==> src/rtl/seq_det_pkg.sv <==
// Shared types and helpers for the programmable serial pattern detector.
package seq_det_pkg;

    typedef enum logic {UNCFG, RUN} det_state_e;

    // cfg_len must also encode MAX_LEN itself, hence the extra bit.
    function automatic int len_w(input int max_len);
        return $clog2(max_len) + 1;
    endfunction

endpackage

==> src/rtl/seq_pattern_detector_if.sv <==
// Config, serial data and status bundle of the pattern detector.
interface seq_pattern_detector_if
    import seq_det_pkg::*;
#(
    parameter int MAX_LEN = 8,
    parameter int CNT_W   = 8
) ();
    localparam int LEN_W = len_w(MAX_LEN);

    logic               cfg_we;
    logic [MAX_LEN-1:0] cfg_pattern;
    logic [LEN_W-1:0]   cfg_len;
    logic               cfg_overlap;
    logic               x;
    logic               x_valid;
    logic               y;
    logic [CNT_W-1:0]   match_cnt;
    logic               cfg_err;
    logic               armed;

    modport master (
        output cfg_we, cfg_pattern, cfg_len, cfg_overlap, x, x_valid,
        input  y, match_cnt, cfg_err, armed
    );

    modport slave (
        input  cfg_we, cfg_pattern, cfg_len, cfg_overlap, x, x_valid,
        output y, match_cnt, cfg_err, armed
    );
endinterface

==> src/rtl/sat_counter.sv <==
// Saturating up-counter with synchronous clear.
module sat_counter #(
    parameter int W = 8
) (
    input  logic         clk,
    input  logic         rst_n,
    input  logic         clr_i,
    input  logic         inc_i,
    output logic [W-1:0] cnt_o
);
    logic [W-1:0] cnt_q, cnt_d;

    always_comb begin
        cnt_d = cnt_q;
        if (clr_i)
            cnt_d = '0;
        else if (inc_i && !(&cnt_q))
            cnt_d = cnt_q + W'(1);
    end

    always_ff @(posedge clk) begin
        if (!rst_n)
            cnt_q <= '0;
        else
            cnt_q <= cnt_d;
    end

    assign cnt_o = cnt_q;
endmodule

==> src/rtl/seq_pattern_detector.sv <==
// Runtime-programmable serial bit-pattern detector with match counter.
module seq_pattern_detector
    import seq_det_pkg::*;
#(
    parameter int MAX_LEN = 8,
    parameter int CNT_W   = 8
) (
    input  logic                   clk,
    input  logic                   reset_n,
    seq_pattern_detector_if.slave  bus
);
    localparam int LEN_W = len_w(MAX_LEN);
    localparam logic [LEN_W-1:0] MAX_L = LEN_W'(MAX_LEN);
    localparam logic [MAX_LEN:0] ONE = {{MAX_LEN{1'b0}}, 1'b1};

    det_state_e         state_q, state_d;
    logic [MAX_LEN-1:0] pat_q, pat_d;
    logic [LEN_W-1:0]   len_q, len_d;
    logic               ovl_q, ovl_d;
    logic [MAX_LEN-1:0] hist_q, hist_d;
    logic [LEN_W-1:0]   fill_q, fill_d;
    logic               y_q, y_d;
    logic               err_q, err_d;

    logic               cfg_ok;
    logic               cfg_bad;
    logic               accept;
    logic               match;
    logic               cnt_clr;
    logic [MAX_LEN-1:0] hist_n;
    logic [LEN_W-1:0]   fill_n;
    logic [MAX_LEN-1:0] mask;

    assign cfg_ok  = bus.cfg_we && (bus.cfg_len != '0)
                     && (bus.cfg_len <= MAX_L);
    assign cfg_bad = bus.cfg_we && !cfg_ok;
    // Config has priority: a bit arriving with cfg_we is dropped.
    assign accept  = !bus.cfg_we && (state_q == RUN) && bus.x_valid;

    always_comb begin
        state_d = state_q;
        pat_d   = pat_q;
        len_d   = len_q;
        ovl_d   = ovl_q;
        hist_d  = hist_q;
        fill_d  = fill_q;
        y_d     = 1'b0;
        err_d   = 1'b0;
        match   = 1'b0;
        cnt_clr = 1'b0;
        hist_n  = {hist_q[MAX_LEN-2:0], bus.x};
        fill_n  = (fill_q < len_q) ? fill_q + LEN_W'(1) : fill_q;
        mask    = MAX_LEN'((ONE << len_q) - ONE);
        unique case (1'b1)
            cfg_ok: begin
                pat_d   = bus.cfg_pattern;
                len_d   = bus.cfg_len;
                ovl_d   = bus.cfg_overlap;
                hist_d  = '0;
                fill_d  = '0;
                cnt_clr = 1'b1;
                state_d = RUN;
            end
            cfg_bad: begin
                hist_d  = '0;
                fill_d  = '0;
                cnt_clr = 1'b1;
                err_d   = 1'b1;
                state_d = UNCFG;
            end
            accept: begin
                match  = (fill_n >= len_q)
                         && (((hist_n ^ pat_q) & mask) == '0);
                hist_d = hist_n;
                fill_d = (match && !ovl_q) ? '0 : fill_n;
                y_d    = match;
            end
            default: ;
        endcase
    end

    always_ff @(posedge clk) begin
        if (!reset_n) begin
            state_q <= UNCFG;
            pat_q   <= '0;
            len_q   <= '0;
            ovl_q   <= 1'b0;
            hist_q  <= '0;
            fill_q  <= '0;
            y_q     <= 1'b0;
            err_q   <= 1'b0;
        end else begin
            state_q <= state_d;
            pat_q   <= pat_d;
            len_q   <= len_d;
            ovl_q   <= ovl_d;
            hist_q  <= hist_d;
            fill_q  <= fill_d;
            y_q     <= y_d;
            err_q   <= err_d;
        end
    end

    sat_counter #(.W(CNT_W)) u_cnt (
        .clk   (clk),
        .rst_n (reset_n),
        .clr_i (cnt_clr),
        .inc_i (match),
        .cnt_o (bus.match_cnt)
    );

    assign bus.y       = y_q;
    assign bus.cfg_err = err_q;
    assign bus.armed   = (state_q == RUN);
endmodule

==> src/flat_wrapper.sv <==
// flat-port wrapper written by rule: the top's interface ports become plain ports
module seq_pattern_detector_flat import seq_det_pkg::*;
#(
    parameter int MAX_LEN = 8,
    parameter int CNT_W   = 8
)
  (clk, reset_n, bus_cfg_we, bus_cfg_pattern, bus_cfg_len, bus_cfg_overlap, bus_x, bus_x_valid, bus_y, bus_match_cnt, bus_cfg_err, bus_armed);
  seq_pattern_detector_if #(.MAX_LEN(MAX_LEN), .CNT_W(CNT_W)) bus_i ();
  input  logic clk;
  input  logic reset_n;
  input wire logic [$bits(bus_i.cfg_we)-1:0] bus_cfg_we;
  input wire logic [$bits(bus_i.cfg_pattern)-1:0] bus_cfg_pattern;
  input wire logic [$bits(bus_i.cfg_len)-1:0] bus_cfg_len;
  input wire logic [$bits(bus_i.cfg_overlap)-1:0] bus_cfg_overlap;
  input wire logic [$bits(bus_i.x)-1:0] bus_x;
  input wire logic [$bits(bus_i.x_valid)-1:0] bus_x_valid;
  output wire logic [$bits(bus_i.y)-1:0] bus_y;
  output wire logic [$bits(bus_i.match_cnt)-1:0] bus_match_cnt;
  output wire logic [$bits(bus_i.cfg_err)-1:0] bus_cfg_err;
  output wire logic [$bits(bus_i.armed)-1:0] bus_armed;
  assign bus_i.cfg_we = bus_cfg_we;
  assign bus_i.cfg_pattern = bus_cfg_pattern;
  assign bus_i.cfg_len = bus_cfg_len;
  assign bus_i.cfg_overlap = bus_cfg_overlap;
  assign bus_i.x = bus_x;
  assign bus_i.x_valid = bus_x_valid;
  assign bus_y = bus_i.y;
  assign bus_match_cnt = bus_i.match_cnt;
  assign bus_cfg_err = bus_i.cfg_err;
  assign bus_armed = bus_i.armed;
  seq_pattern_detector #(.MAX_LEN(MAX_LEN), .CNT_W(CNT_W)) u_core (.clk(clk), .reset_n(reset_n), .bus(bus_i));
endmodule
==> config.mk <==
export PLATFORM = asap7
export DESIGN_NAME = seq_pattern_detector_flat
export DESIGN_NICKNAME = d
export VERILOG_FILES = /design/src/rtl/seq_det_pkg.sv /design/src/rtl/seq_pattern_detector_if.sv /design/src/rtl/sat_counter.sv /design/src/rtl/seq_pattern_detector.sv /design/src/flat_wrapper.sv
export SDC_FILE = /design/constraint.sdc
export NUM_CORES = 1
export LEC_CHECK = 0
export ABC_AREA = 1
export CAP_MARGIN = 20
export CORE_ASPECT_RATIO = 1.2
export CORE_MARGIN = 1.5
export CORE_UTILIZATION = 38
export CORNER = WC
export DETAILED_ROUTE_END_ITERATION = 10
export DONT_BUFFER_PORTS = 1
export GPL_TIMING_DRIVEN = 0
export MAX_ROUTING_LAYER = M5
export PLACE_DENSITY_LB_ADDON = 0.08
export SETUP_SLACK_MARGIN = 50.0
export SYNTH_ARGS = -nofsm -noshare
export SYNTH_HDL_FRONTEND = slang
export SYNTH_SLANG_ARGS = --single-unit
==> constraint.sdc <==
# times in ps, capacitances in fF
create_clock -name clk -period 730 [get_ports clk]
set_input_delay 36.5 -clock clk [delete_from_list [all_inputs] [get_ports clk]]
set_output_delay 36.5 -clock clk [all_outputs]
set_load 0.5 [all_outputs]
==> results of run 1 <==
[worst max-delay path, delay by kind of cell, from the launching register on]
family	cells	cell delay [ps]
simple gates	5	175
compound gates	5	163
flops	1	129
buf+inv	2	53
[layer usage]
metal / up-vias / part of all wire / global-route usage
M4: 23 / 0.036 / 0.0136
M6: 0 / 0 / -
M5: 0 / 0.042 / 0.0142
M7: - / 0 / -
M1: 941 / - / -
M3: 50 / 0.53 / 0.118
M2: 1243 / 0.39 / 0.109
[state kept, by name, indices dropped and copies added, names as in the netlist]
name,cells
u_core.len_q,4
u_core.ovl_q,1
u_core.pat_q,8
u_core.hist_q,7
u_core.fill_q,4
u_core.u_cnt.cnt_o,8
u_core.bus.armed,1
u_core.bus.cfg_err,1
u_core.bus.y,1
[worst paths after layout]
| path | slack (ps) | end | startpoint | cells after the start |
|---|---|---|---|---|
| setup / recovery | 183 | u_core.u_cnt.cnt_o[2]$_SDFFE_PP0P_ | u_core.len_q[3]$_SDFFE_PN0P_ | 12 |
| hold / removal | 2 | u_core.bus.armed$_SDFFE_PN0P_ | bus_cfg_we | 3 |
| setup reg to reg | 183 | u_core.u_cnt.cnt_o[2]$_SDFFE_PP0P_ | u_core.len_q[3]$_SDFFE_PN0P_ | 12 |
| hold reg to reg | 77 | u_core.u_cnt.cnt_o[7]$_SDFFE_PP0P_ | u_core.u_cnt.cnt_o[7]$_SDFFE_PP0P_ | 1 |
[power groups by stage]
| stage | clock network [mW] | logic, mW | registers (mW) |
|---|---|---|---|
| 2_1_floorplan | 0 | 0.0202 | 0.0492 |
| 3_5_place_dp | 0 | 0.0224 | 0.0494 |
| 5_1_grt | 0.0303 | 0.0255 | 0.0476 |
| 3_3_place_gp | 0 | 0.0223 | 0.0494 |
| 6_report | 0.0285 | 0.0241 | 0.0474 |
| 4_1_cts | 0.0290 | 0.0244 | 0.0475 |
[what timing repair did]
action	CTS	global route
setup buffers	0	0
hold buffers	23	0
gates resized for setup	0	0
endpoints found under the hold margin	27	0
[cell type report]
class	instances	area [um^2]	area share
Sequential cell	35	10.2	0.254
Inverter	36	1.87	0.0464
Clock inverter	2	0.175	0.00435
Clock buffer	6	0.569	0.0141
Buffer	20	2.17	0.0540
Multi-Input combinational cell	186	21.3	0.530
Tap cell	76	2.22	0.0551
Timing Repair Buffer	23	1.68	0.0417
[placed cells by master (no fill, tap or decap)]
master,synthesis,final
AOI21x1,23,23
XNOR2x2,6,6
INVx3,4,5
AO22x1,8,8
OAI21x1,22,22
NAND2x2,6,6
AO21x1,1,1
INVx4,1,1
NAND3x1,5,5
AND2x4,2,2
NAND3x2,3,3
BUFx12f,2,2
BUFx10,0,1
BUFx6f,4,4
BUFx4f,1,1
INVx5,0,1
OA211x2,7,7
AND3x1,5,5
INVx1,22,22
XOR2x1,1,1
BUFx2,13,41
OA21x2,17,17
XOR2x2,12,12
OR3x1,3,3
AND2x2,11,11
NAND2x1,29,29
DFFHQNx1,35,35
NOR2x1,24,24
AOI211x1,1,1
INVx2,9,9
[logic make-up after synthesis]
logic type / synth area share
buffers and inverters: 0.114
AOI/OAI and AO/OA: 0.256
DFF: 0.287
and+or+nand+nor: 0.257
xor gates and xnor gates: 0.0861
==> qor.yml, run 1 <==
status: "finished clean"
switching_share: 0.314
critical_path_class: "flop to flop"
fin_area_um2: 40.2
power.density_mw_per_mm2: 2490
holdWs_ps: 2.36
cts_tree: "done"
die_h_um: 13.6
crit_required_ps: 788
drive_gt1_frac: 0.419
p_sw_mw: 0.0314
synthArstFlopShare: 0
first_iter_violations: 31
rsz0062_at_grt: "no"
core_um2: 90.3
fmax_mhz: 1830
synth.avg_cell_area_um2: 0.128
cpMaxStageDelayCell: "DFFHQNx1"
grt_max_degree: 13
dpl.cell_count: 353
synth_seq_cells: 35
synthCells: 277
combPwrFrac: 0.241
internal_power_mw: 0.0681
wl_um: 670
start_util: 0.394
cts.path.max_buffers: 2
grt_overflow: 0
cp-start-kind: "flop"
synthesis.area_um2: 35.6
tightest_slew_ps: 160
tns_ps: 0
synthTopCellsByCount: "DFFHQNx1, NAND2x1, NOR2x1, AOI21x1"
seqPwrFrac: 0.474
synth_area_leaders: "DFFHQNx1, AOI21x1, OAI21x1"
relSlewSlack: 0.498
yosysWarningCount: 1
finalWorstSetupSlack_ps: 183
vias: 2257
finalMaxSlewViolations: 0
fill_cells: 517
dp_hpwl_um: 510
endpoint_kind: "flop"
clkSlewWorstSetupHoldPaths_ps: 60
first_pass_iters: 2
m2Wirelength_um: 264
wl_m4_um: 24
placed_area_um2: 37.8
crit_top_cell: "OAI21x1"
synth_ff_type: "DFFHQNx1"
cp_cell_sequence: "INVx4, NOR2x1, OAI21x1, OAI21x1, AND2x4, OAI21x1, NAND2x1, NAND2x2, INVx3, NAND3x2, OAI21x1, AOI21x1"
worstHoldPathType: "input pin to flop"
grt_use_total: 0.0691
rows: 38
instances_no_fill: 384
drv_cap: 0
cp_max_fo: 8
fp.dieArea_um2: 161
root_buffer: "BUFx2"
fin_nets: 325
clkLatencyLatePin_ps: 82
leakagePower_nw: 502
yosysMostFrequentCell: "DFFHQNx1"
clock_skew_ps: 8.33
area_delta_synth_final_pct: 13.0
pwr-share-clk: 0.285
vias_per_cell: 5.88
period_share: 0.750
final_hold_viol_count: 0
port_buffers: 0
ios: 29
yosysUniqueCellTypes: 28
finish.utilization: 0.445
postRouteAntennaNets: 0
cts.sinks: 35
finalWeightedCongestion: 0.539
crit_arrival_ps: 605
ctsHtreeMaxLevel: 2
drc: 0
finalCriticalPeriod_ps: 547
synth_top_area_share: 0.287
setup_viol: 0
max_stage_delay_ps: 129
power.total_mw: 0.100
synthesis.nets: 295
place_ws_ps: 191
cts-buffers-inserted: 5
irDropWorstVdd_uv: 724
synth_top_area_cell: "DFFHQNx1"
grt_pass1_wl_um: 1080
synth-seq-area-share: 0.287
antenna_cells: 0
fp.dieW_um: 11.8
wire_per_inst_um: 1.74
dr_wl_m3_um: 352
grt_pass1_vias: 2210
Power figures use the tool's default switching activity.
==> run 2: changes to the inputs <==
Clock period 730 ps to 480 ps, I/O delays scaled along.
==> run 2 against run 1 <==
Compared with the run above:
- the flow now finishes with violations (negative setup slack)
- register-to-register slack worse by 210 ps
- critical path depth down 1
- combinational power up 66%
- clock skew up 0.59 ps
- clock power up 50%
- total power up 55%
- via count up 5.0%
- hold slack better by 6.6 ps
- fmax up 7.1%
- wire length up 2.2%
- sequential share of layout area down 1.4 points
- core utilization up 2.7 points
==> qor.yml, run 2 (synthesis gave the netlist of run 1 again) <==
clkLatencyLatePin_ps: 82  # about the same
period_share: 1.06  # +0.315
cts.path.max_buffers: 2  # unchanged
r2r_start: "u_core.fill_q[3]$_SDFFE_PN0P_"
first_pass_iters: 2  # unchanged
drv_cap: 0  # unchanged
final_common_cell: "BUFx2"
grt_max_degree: 13  # unchanged
holdWs_ps: 8.98  # +6.62 ps
finalWeightedCongestion: 0.532  # -1.2%
power.total_mw: 0.155  # +55%
place_ws_ps: -42.9  # -234 ps
area_delta_synth_final_pct: 19.8
cts.sinks: 35  # unchanged
root_buffer: "BUFx2"
most-common-layout-cells: "BUFx2, DFFHQNx1, NAND2x1, AOI21x1"
fin_nets: 352  # +8.3%
irDropWorstVdd_uv: 1280  # +77%
vias: 2369  # +5.0%
first_iter_violations: 6  # -81%
postRouteAntennaNets: 0  # unchanged
grt_overflow: 0  # unchanged
ff2ff_setup_slack_ps: -31  # -214 ps
die_h_um: 13.6  # unchanged
finalWorstSetupSlack_ps: -30.9  # -214 ps
worstHoldPathType: "input pin to flop"
port_buffers: 0  # unchanged
grt_use_total: 0.0702  # +0.00109
fmax_mhz: 1960  # +7.1%
min_from: "bus_cfg_pattern[5]"
grt_pass1_wl_um: 1100  # +2.1%
finalMaxSlewViolations: 0  # unchanged
tightest_slew_ps: 156  # -4.83 ps
violations: "negative setup slack"
dp_hpwl_um: 512  # +0.41%
power.density_mw_per_mm2: 3630  # +46%
relSlewSlack: 0.514  # +0.0151
fp.dieW_um: 11.8  # unchanged
wl_um: 685  # +2.2%
rsz0062_at_grt: "yes"
cts_tree: "done"
vias_per_cell: 5.76  # -1.9%
finalCriticalPeriod_ps: 511  # -36.5 ps
status: "finished with violations"
worstHoldPathCells: 3  # unchanged
crit_required_ps: 539  # -249 ps
holdPathEnd: "u_core.pat_q[5]$_SDFFE_PN0P_"
cpMaxStageDelayCell: "DFFHQNx2"
fill_cells: 510  # -1.4%
cp_cell_sequence: "XOR2x2, NOR2x2, NAND2x2, NAND3x2, XOR2x2, AOI21x1, NAND2x2, BUFx3, NAND2x2, OAI21x1, AOI21x1"
grt_pass1_vias: 2338  # +5.8%
cp-start-kind: "flop"
rows: 38  # unchanged
clkSlewWorstSetupHoldPaths_ps: 60  # about the same
drc: 0  # unchanged
core_um2: 90.3  # unchanged
critical_path_class: "flop to flop"
final_hold_viol_count: 0  # unchanged
cp_max_fo: 5  # -3
fp.dieArea_um2: 161  # unchanged
ios: 29  # unchanged
reg2regPathDepth: 11  # -1
drive_gt1_frac: 0.484  # +0.0648
clock_skew_ps: 8.91  # +0.589 ps
wire_per_inst_um: 1.67  # -4.5%
cts-buffers-inserted: 5  # unchanged
timing.rr.end: "u_core.fill_q[2]$_SDFFE_PN0P_"
ctsHtreeMaxLevel: 2  # unchanged
endpoint_kind: "flop"
leakagePower_nw: 550  # +9.5%
crit_top_cell: "NAND2x2"
antenna_cells: 0  # unchanged
crit_arrival_ps: 570  # -35 ps
max_stage_delay_ps: 132  # +4 ps
start_util: 0.394  # unchanged
setup_viol: 13  # +13
-- run 2: power by group --
group          switching (mW)  internal, mW  leakage [nW]
clock                  0.0257        0.0171          11.8
sequential            0.00164        0.0703          92.6
combinational          0.0209        0.0186           445
-- run 2: through the flow --
stage,setup TNS (ps),cell area (um^2),utilization,std cells
2_1_floorplan,-8.34,35.7,-,277
3_3_place_gp,-440,37.9,0.420,353
3_5_place_dp,-418,37.9,0.420,353
4_1_cts,-324,41.9,0.464,404
5_1_grt,-539,42.6,0.472,411
6_report,-326,42.6,0.472,411
-- run 2: area by class of cell --
class	count	area, um^2	area share
Timing Repair Buffer	50	3.79	0.0889
Clock buffer	6	0.569	0.0133
Multi-Input combinational cell	186	21.6	0.507
Tap cell	76	2.22	0.0520
Inverter	36	1.88	0.0441
Sequential cell	35	10.2	0.240
Buffer	20	2.14	0.0503
Clock inverter	2	0.175	0.00411
-- run 2: how the worst max path moves through the flow --
stage	start	cells past startpoint	end	slack, ps
6_report	u_core.fill_q[3]$_SDFFE_PN0P_	11	u_core.fill_q[2]$_SDFFE_PN0P_	-31
5_1_grt	u_core.fill_q[3]$_SDFFE_PN0P_	10	u_core.u_cnt.cnt_o[0]$_SDFFE_PP0P_	-46
4_1_cts	u_core.fill_q[3]$_SDFFE_PN0P_	11	u_core.u_cnt.cnt_o[2]$_SDFFE_PP0P_	-35
3_5_place_dp	u_core.len_q[3]$_SDFFE_PN0P_	12	u_core.u_cnt.cnt_o[2]$_SDFFE_PP0P_	-43
3_3_place_gp	u_core.len_q[3]$_SDFFE_PN0P_	12	u_core.u_cnt.cnt_o[6]$_SDFFE_PP0P_	-44
2_1_floorplan	u_core.len_q[3]$_SDFFE_PN0P_	12	u_core.u_cnt.cnt_o[1]$_SDFFE_PP0P_	-1
-- run 2: layer usage --
| layer | part of all wire | wire length [um] | vias to the layer above | track usage |
|---|---|---|---|---|
| M7 | 0 | 0 | - | - |
| M2 | 0.39 | 267 | 1295 | 0.109 |
| M3 | 0.54 | 367 | 53 | 0.122 |
| M5 | 0.041 | 28 | 0 | 0.0149 |
| M4 | 0.031 | 21 | 26 | 0.0124 |
| M6 | 0 | 0 | 0 | - |
| M1 | - | - | 995 | - |
-- run 2: repair_timing --
action / CTS / global route
endpoints found under the setup margin: 13 / 13
pin swaps: 10 / 10
hold buffers: 37 / 0
setup buffers: 6 / 7
resized for setup: 2 / 5
endpoints found under the hold margin: 27 / 0
-- run 2: worst max-delay path, delay by kind of cell (launching register included) --
| kind | cells | cell delay, ps |
|---|---|---|
| AND/OR/NAND/NOR | 5 | 128 |
| AO/OA/AOI/OAI | 3 | 73 |
| XOR/XNOR | 2 | 120 |
| buffers and inverters | 1 | 33 |
| flip-flops | 1 | 132 |
==> run 3: changes to the inputs <==
Settings changed: CORE_MARGIN 1.5 to unset, SETUP_SLACK_MARGIN 50.0 to unset, SYNTH_HIERARCHICAL set to 1, SYNTH_MINIMUM_KEEP_SIZE set to 0.
==> run 3 against run 2 <==
Compared with the run above:
- final cell count fell by 0.24%
- clock-buffer cell count grew 1
- wire length decreased by 11%
- largest cell class unchanged
- area after synthesis shrank 4.0%
- the flow still finishes with violations (negative setup slack)
- sequential share of layout area increased by 0.71 points
- register-to-register slack got worse by 79 ps
- first-iteration DRC count increased to 5.0 times the previous value
==> qor.yml, run 3 <==
worstHoldPathType: "input pin to flop"
synth.avg_cell_area_um2: 0.124  # -3.3%
period_share: 1.23  # +0.165
finalWeightedCongestion: 0.549  # +3.1%
ctsHtreeMaxLevel: 2  # unchanged
port_buffers: 0  # unchanged
postRouteAntennaNets: 0  # unchanged
synth_ff_type: "DFFHQNx1"
endpoint_kind: "flop"
irDropWorstVdd_uv: 1070  # -16%
timing.rr.end: "u_core/u_cnt/cnt_o[0]$_SDFFE_PP0P_"
cts-buffers-inserted: 5  # unchanged
synthesis.nets: 293  # -0.68%
fill_cells: 514  # +0.78%
fp.dieW_um: 10.7  # -9.9%
grt_use_total: 0.0798  # +0.00963
critPathBufInv: 5  # +4
most-common-layout-cells: "BUFx2, DFFHQNx1, NAND2x1, INVx1, OAI21x1"
cp-start-kind: "flop"
crit_required_ps: 538  # -2 ps
startpoint: "u_core/fill_q[3]$_SDFFE_PN0P_"
synthArstFlopShare: 0  # unchanged
violations: "negative setup slack"
final_hold_viol_count: 0  # unchanged
synth-seq-area-share: 0.299  # +0.0119
clkLatencyLatePin_ps: 79  # -3 ps
wl_um: 611  # -11%
die_h_um: 12.4  # -8.9%
cts.sinks: 35  # unchanged
cts.path.max_buffers: 2  # unchanged
tns_ps: -1082  # -756 ps
max_stage_delay_ps: 129  # -4 ps
rows: 38  # unchanged
root_buffer: "BUFx2"
yosysWarningCount: 34  # +33
clock_skew_ps: 7.95  # -0.967 ps
synthesis.area_um2: 34.1  # -4.0%
fmax_mhz: 1690  # -13%
crit_cells: 15  # +4
dp_hpwl_um: 461  # -9.9%
vias_per_cell: 5.59  # -3.0%
ios: 29  # unchanged
yosysUniqueCellTypes: 30  # +7.1%
ff2ff_setup_slack_ps: -110  # -79 ps
relSlewSlack: 0.519  # +0.00518
grt_overflow: 0  # unchanged
critPathTopFamily: "compound AO/OA/AOI/OAI gates"
finalWorstSetupSlack_ps: -110  # -79.1 ps
r2r_start: "u_core/fill_q[3]$_SDFFE_PN0P_"
drive_gt1_frac: 0.437  # -0.0465
synthTopCellsByCount: "DFFHQNx1, NAND2x1, INVx1, OAI21x1, NOR2x1"
synth_top_area_share: 0.299  # +0.0119
fp.dieArea_um2: 132  # -18%
drc: 0  # unchanged
start_util: 0.388  # -0.00615
wire_per_inst_um: 1.49  # -11%
synthCells: 275  # -0.72%
cp_cell_sequence: "INVx4, NOR2x2, AOI21x1, AOI21x1, BUFx3, OAI21x1, OAI21x1, AOI21x1, OAI21x1, NOR2x2, BUFx3, BUFx6f, OAI21x1, BUFx3, AOI21x1"
critPathCapture: "u_core/u_cnt/cnt_o[0]$_SDFFE_PP0P_"
dpl.cell_count: 351  # -0.57%
tightest_slew_ps: 154  # -1.66 ps
first_iter_violations: 30  # +24
seq_area_um2: 10.2  # -0.14%
rsz0062_at_grt: "yes"
leakagePower_nw: 537  # -2.2%
power.density_mw_per_mm2: 3610  # -0.48%
reg2regPathDepth: 15  # +4
synth_seq_cells: 35  # unchanged
cpMaxStageDelayCell: "DFFHQNx2"
vias: 2293  # -3.2%
area_delta_synth_final_pct: 21.1
grt_max_degree: 11  # -2
grt_pass1_vias: 2206  # -5.6%
synth_top_area_cell: "DFFHQNx1"
fin_nets: 352  # unchanged
setup_viol: 13  # unchanged
crit_arrival_ps: 648  # +78 ps
critical_path_class: "flop to flop"
synth_area_leaders: "DFFHQNx1, OAI21x1, NAND2x1"
antenna_cells: 0  # unchanged
cts_tree: "done"
multiInputGateArea_um2: 20.4  # -5.6%
final_common_cell: "BUFx2"
drv_cap: 0  # unchanged
instances_no_fill: 410  # -0.24%
yosysMostFrequentCell: "DFFHQNx1"
finalMaxSlewViolations: 0  # unchanged
status: "finished with violations"
cp_max_fo: 5  # unchanged
clkSlewWorstSetupHoldPaths_ps: 46  # -14 ps
grt_pass1_wl_um: 1010  # -8.2%
finalCriticalPeriod_ps: 590  # +79.1 ps
core_um2: 88.1  # -2.5%
first_pass_iters: 3  # +1
## run 3: worst reg2reg max path, stage delays in order (launching register included)
cell	delay, ps
DFFHQNx2	129
INVx4	31
NOR2x2	22
AOI21x1	30
AOI21x1	39
BUFx3	41
OAI21x1	31
OAI21x1	22
AOI21x1	21
OAI21x1	26
NOR2x2	22
BUFx3	29
BUFx6f	28
OAI21x1	40
BUFx3	44
AOI21x1	16
## run 3: metal layers
metal	GRT usage	wire length [um]	vias up
M3	0.126	307	57
M4	0.0152	18	28
M6	-	0	0
M7	-	0	-
M5	0.0249	33	0
M2	0.132	252	1212
M1	-	-	996
## run 3: area by class of cell
cell class / instances / area share
multi-input combinational: 185 / 0.493
sequential: 35 / 0.247
timing repair buffer: 52 / 0.101
tap: 76 / 0.0536
inverter: 38 / 0.0451
buffer: 17 / 0.0434
clock buffer: 7 / 0.0166
## run 3: worst min-delay path by stage
stage                       start                             to  slack (ps)  cells after the start
3_5_place_dp           bus_cfg_we  u_core/bus.cfg_err$_SDFF_PN0_          29                      1
6_report               bus_cfg_we  u_core/fill_q[3]$_SDFFE_PN0P_           5                      4
3_3_place_gp           bus_cfg_we  u_core/bus.cfg_err$_SDFF_PN0_          28                      1
4_1_cts               bus_x_valid  u_core/fill_q[3]$_SDFFE_PN0P_        0.08                      4
2_1_floorplan          bus_cfg_we  u_core/bus.cfg_err$_SDFF_PN0_          28                      1
5_1_grt        bus_cfg_pattern[5]   u_core/pat_q[5]$_SDFFE_PN0P_           3                      3
## run 3: cells by family (layout without fill, tap and decap cells)
group	count (synthesis)	count (layout)	share of synthesized area
AOI/OAI and AO/OA	79	79	0.260
xor gates and xnor gates	13	13	0.0619
buffers and inverters	55	114	0.107
DFF	35	35	0.299
and+or+nand+nor	93	93	0.272
## run 3: power breakdown
group	internal [mW]	total, mW	switching [mW]
Clock	0.0181	0.0400	0.0219
Combinational	0.0187	0.0373	0.0182
Sequential	0.0702	0.0721	0.00174
Total	0.107	0.149	0.0419
## run 3: per-stage QoR
step           setup WS, ps  cell area (um^2)   util  power (mW)  hold slack (ps)
2_1_floorplan          -137              34.2      -       0.103             27.9
3_3_place_gp           -192              36.4  0.413       0.105             28.5
3_5_place_dp           -191              36.4  0.413       0.106             28.9
4_1_cts                -111              40.3  0.458       0.150           0.0761
5_1_grt                -135              41.3  0.469       0.155             3.05
6_report               -110              41.3  0.469       0.149             5.16
## run 3: what timing repair did
| item | in CTS | in global routing |
|---|---|---|
| endpoints found under the setup margin | 13 | 13 |
| hold buffers | 29 | 2 |
| endpoints found under the hold margin | 29 | 3 |
| setup buffers | 14 | 7 |
| pin swaps | 7 | 5 |
| gates resized for setup | 5 | 7 |
